### config.mk
export PLATFORM = asap7
export DESIGN_NAME = onewire_crc8
export DESIGN_NICKNAME = d
export VERILOG_FILES = /design/src/rtl/onewire_pkg.sv /design/src/rtl/onewire_crc8.sv
export SDC_FILE = /design/constraint.sdc
export NUM_CORES = 1
export LEC_CHECK = 0
export ABC_AREA = 1
export BUFFER_PORTS_ARGS = -buffer_cell BUFx3_ASAP7_75t_R
export CAP_MARGIN = 5
export CORE_AREA = 1 1 5.1 5.3
export CORNER = TC
export CTS_CLUSTER_SIZE = 10
export DETAILED_ROUTE_END_ITERATION = 8
export DIE_AREA = 0 0 6.1 6.3
export PLACE_DENSITY = 0.63
export SETUP_SLACK_MARGIN = 5.0
export SLEW_MARGIN = 10
export SYNTH_ARGS = -nofsm -noshare
export SYNTH_HDL_FRONTEND = slang
export SYNTH_SLANG_ARGS = --single-unit
### constraint.sdc
# times in ps, capacitances in fF
create_clock -name clk -period 292 [get_ports clk]
set_clock_uncertainty 5 [all_clocks]
set_input_delay 29.2 -clock clk [delete_from_list [all_inputs] [get_ports clk]]
set_output_delay 29.2 -clock clk [all_outputs]
set_load 1 [all_outputs]
### src/rtl/onewire_pkg.sv
// rtl/onewire_pkg.sv - 1-Wire command codes, slot timing and responder state encoding
package onewire_pkg;

  localparam logic [7:0] SKIP_ROM  = 8'hCC;
  localparam logic [7:0] WRITE_SCR = 8'h4E;
  localparam logic [7:0] CONVERT_T = 8'h44;
  localparam logic [7:0] READ_SCR  = 8'hBE;

  localparam int RESET_US     = 480;
  localparam int PRES_WAIT_US = 30;
  localparam int PRES_US      = 120;
  localparam int SLOT_US      = 30;

  localparam logic [2:0] ST_IDLE       = 3'd0;
  localparam logic [2:0] ST_PRES_WAIT  = 3'd1;
  localparam logic [2:0] ST_PRES_DRIVE = 3'd2;
  localparam logic [2:0] ST_ROM_CMD    = 3'd3;
  localparam logic [2:0] ST_FUNC_CMD   = 3'd4;
  localparam logic [2:0] ST_WR_SCR     = 3'd5;
  localparam logic [2:0] ST_RD_SCR     = 3'd6;
  localparam logic [2:0] ST_CONV_POLL  = 3'd7;

  // Dallas CRC8 (x^8+x^5+x^4+1), one LSB-first bit per call
  function automatic logic [7:0] crc8_step(input logic [7:0] crc, input logic b);
    logic fb;
    fb = crc[0] ^ b;
    return {1'b0, crc[7:1]} ^ (fb ? 8'h8C : 8'h00);
  endfunction

endpackage

### src/rtl/onewire_crc8.sv
// rtl/onewire_crc8.sv - serial Dallas CRC8 accumulator
module onewire_crc8
  import onewire_pkg::*;
(
  input  logic       clk,
  input  logic       rst,
  input  logic       clr,
  input  logic       en,
  input  logic       bit_i,
  output logic [7:0] crc_o
);

  logic [7:0] crc_q, crc_d;

  always_comb begin
    crc_d = crc_q;
    if (clr)
      crc_d = 8'h00;
    else if (en)
      crc_d = crc8_step(crc_q, bit_i);
  end

  always_ff @(posedge clk) begin
    if (rst) crc_q <= 8'h00;
    else     crc_q <= crc_d;
  end

  assign crc_o = crc_q;

endmodule

==> results.sh <==
export IMPL_vdd_drop_max_uv=1940
export IMPL_drc=0
export IMPL_gr_total_overflow=0
export IMPL_p_sw_uw=18.0
export IMPL_crit_chain="INVx1 -> BUFx3"
export IMPL_finalInstanceArea_um2=7.67
export IMPL_placed_area_um2=7.45
export IMPL_fp_row_count=15
export IMPL_total_power_uw=68.9
export IMPL_yosys_warnings=1
export IMPL_ys_seq_area_frac=0.413
export IMPL_multiInputGateArea_um2=2.80
export IMPL_drt_iter0_drc=3
export IMPL_start_util=0.344
export IMPL_cts_repair_resized=0
export IMPL_setup_tns_ps=0
export IMPL_ant_nets=0
export IMPL_wirelength_um=92
export IMPL_period_share=0.616
export IMPL_maxCapViolCount=0
export IMPL_period_minus_slack_ps=180
export IMPL_grt_pass1_wl_um=167
export IMPL_die_area_um2=38.4
export IMPL_synth_distinct_cells=11
export IMPL_leakagePower_nw=6.74
export IMPL_routed_via_count=400
export IMPL_worst_setup_path_end_kind="primary output"
export IMPL_core_area_um2=16.4
export IMPL_filler_cell_count=90
export IMPL_p_per_area_nw_per_um2=8980
export IMPL_io_pins=13
export IMPL_synth_seq_cells=8
export IMPL_crit_start="crc_o[0]"
export IMPL_critPathMaxStageDelay_ps=67
export IMPL_crit_slowest_cell="DFFHQNx1"
export IMPL_numCtsBuffers=3
export IMPL_path_delay_family="flip-flops"
export IMPL_port_buffers=12
export IMPL_critPathMaxFanout=4
export IMPL_drive_above_1_share=0.500
export IMPL_switching_share=0.261
export IMPL_startpoint_type="register"
export IMPL_whs_path_depth=2
export IMPL_rsz0062_at_grt="no"
export IMPL_clockBufferDepth=2
export IMPL_die_x_um=6.10
export IMPL_cts_clk_slew_worst_paths_ps=16
export IMPL_outcome="finished, final reports clean"
export IMPL_max_freq_ghz=5.56
export IMPL_seq_area_um2=2.33
export IMPL_min_from="en"
export IMPL_syn_nets=49
export IMPL_seq_power_share=0.505
export IMPL_routabilityCongestion=0.472
export IMPL_critical_path_buf_inv_count=2
export IMPL_crit_type="register to primary output"
export IMPL_internal_power_uw=50.9
export IMPL_drt_pre_antenna_iters=2
export IMPL_clock_latency_ps=37
export IMPL_fin_hold_ws_ps=10.1
export IMPL_largest_reg_flops=8
export IMPL_r2r_start="crc_o[0]"
export IMPL_hold_viol=0
export IMPL_die_y_um=6.30
export IMPL_synthCells=44
export IMPL_worst_slew_pin_transition_ps=67.8
export IMPL_hpwl_um=73.6
export IMPL_grt_pass1_vias=434
export IMPL_cts_tree="done"
export IMPL_cts_setup_buffers=0
export IMPL_cts_root_buf="BUFx2"
export IMPL_reg2regPathDepth=4
export IMPL_syn_avg_cell_area_um2=0.128
export IMPL_grt_usage=0.0354
export IMPL_comb_power_share=0.183
export IMPL_cts_max_level=1
export IMPL_syn2layout_area_growth_pct=35.9
export IMPL_cts_sinks=8
export IMPL_via_per_inst=4.55
export IMPL_rr_endpoint="crc_o[2]"
export IMPL_grt_max_degree=13
export IMPL_cts_hold_fix_buffers=0
export IMPL_slew_viol_final=0
export IMPL_layout_nets=65
export IMPL_whs_endpoint="crc_o[3]"
export IMPL_cp_arrival_ps=146
export IMPL_setup_viol=0
export IMPL_wire_per_inst_um=1.05
export IMPL_hold_class="input pin to register"
export IMPL_clockPowerShare=0.312
export IMPL_worst_ep_required_time_ps=258
export IMPL_relSlewSlack=0.788
export IMPL_n_antenna_cell=0
export IMPL_syn_cell_area_um2=5.64
export IMPL_r2r_slack_ps=124
==> per-layer routing <==
metal | part of all wire | up-vias | routed length (um) | global-route usage
M7 | 0 | - | 0 | 0
M4 | 0.14 | 8 | 13 | 0.0252
M3 | 0.40 | 25 | 37 | 0.0561
M2 | 0.36 | 204 | 33 | 0.0700
M6 | 0 | 0 | 0 | 0
M1 | - | 163 | - | -
M5 | 0.076 | 0 | 7 | 0.0272
==> cells in the final DEF, fill, tap and decap left out, types with 2 or more instances in the layout <==
cell type / count
OA21x2: 12
NOR2x1: 5
DFFHQNx1: 8
INVx1: 9
BUFx2: 3
OAI21x1: 3
XOR2x1: 2
BUFx3: 12
==> power groups by stage <==
| stage | clock, mW | combinational, mW | sequential [mW] |
|---|---|---|---|
| after global placement | 0 | 0.0127 | 0.0358 |
| after CTS | 0.0218 | 0.0127 | 0.0348 |
| after detailed placement | 0 | 0.0127 | 0.0358 |
| after floorplan | 0 | 0.00895 | 0.0357 |
| after global routing | 0.0231 | 0.0133 | 0.0348 |
| final | 0.0215 | 0.0126 | 0.0348 |
==> metrics by stage <==
stage | setup WS [ps] | cells | utilization
after floorplan | 125 | 44 | -
after CTS | 111 | 88 | 0.468
after global routing | 106 | 88 | 0.468
after global placement | 122 | 85 | 0.454
final | 112 | 88 | 0.468
after detailed placement | 120 | 85 | 0.454
==> worst max path at each step <==
stage          endpoint  depth (start not counted)
2_1_floorplan  crc_o[2]                          4
3_3_place_gp   crc_o[2]                          4
3_5_place_dp   crc_o[2]                          4
4_1_cts        crc_o[0]                          2
5_1_grt        crc_o[0]                          2
6_report       crc_o[0]                          2
==> synthesized netlist by cell type, drive strengths merged <==
cell type | instances | area share
OA21 | 12 | 0.22
INV | 9 | 0.070
DFFHQN | 8 | 0.41
NOR2 | 6 | 0.10
OAI21 | 3 | 0.062
XOR2 | 2 | 0.062
AND2 | 1 | 0.016
AOI21 | 1 | 0.021
BUF | 1 | 0.021
NAND2 | 1 | 0.016
==> layout make-up <==
cell class / instances / share of cell area
flip-flops and latches: 8 / 0.304
repair buffers: 12 / 0.137
inverters: 9 / 0.0513
clock buffers: 3 / 0.0285
well taps: 30 / 0.114
multi-input cells: 26 / 0.365
==> cells by family (layout without fill, tap and decap cells) <==
kind of cell	after synthesis	count (layout)	synth area share
AOI/OAI and AO/OA	16	16	0.300
and+or+nand+nor	8	8	0.134
xor gates and xnor gates	2	2	0.0620
DFF	8	8	0.413
buffers and inverters	10	24	0.0904
No activity file was read; power rests on OpenSTA's default activity.
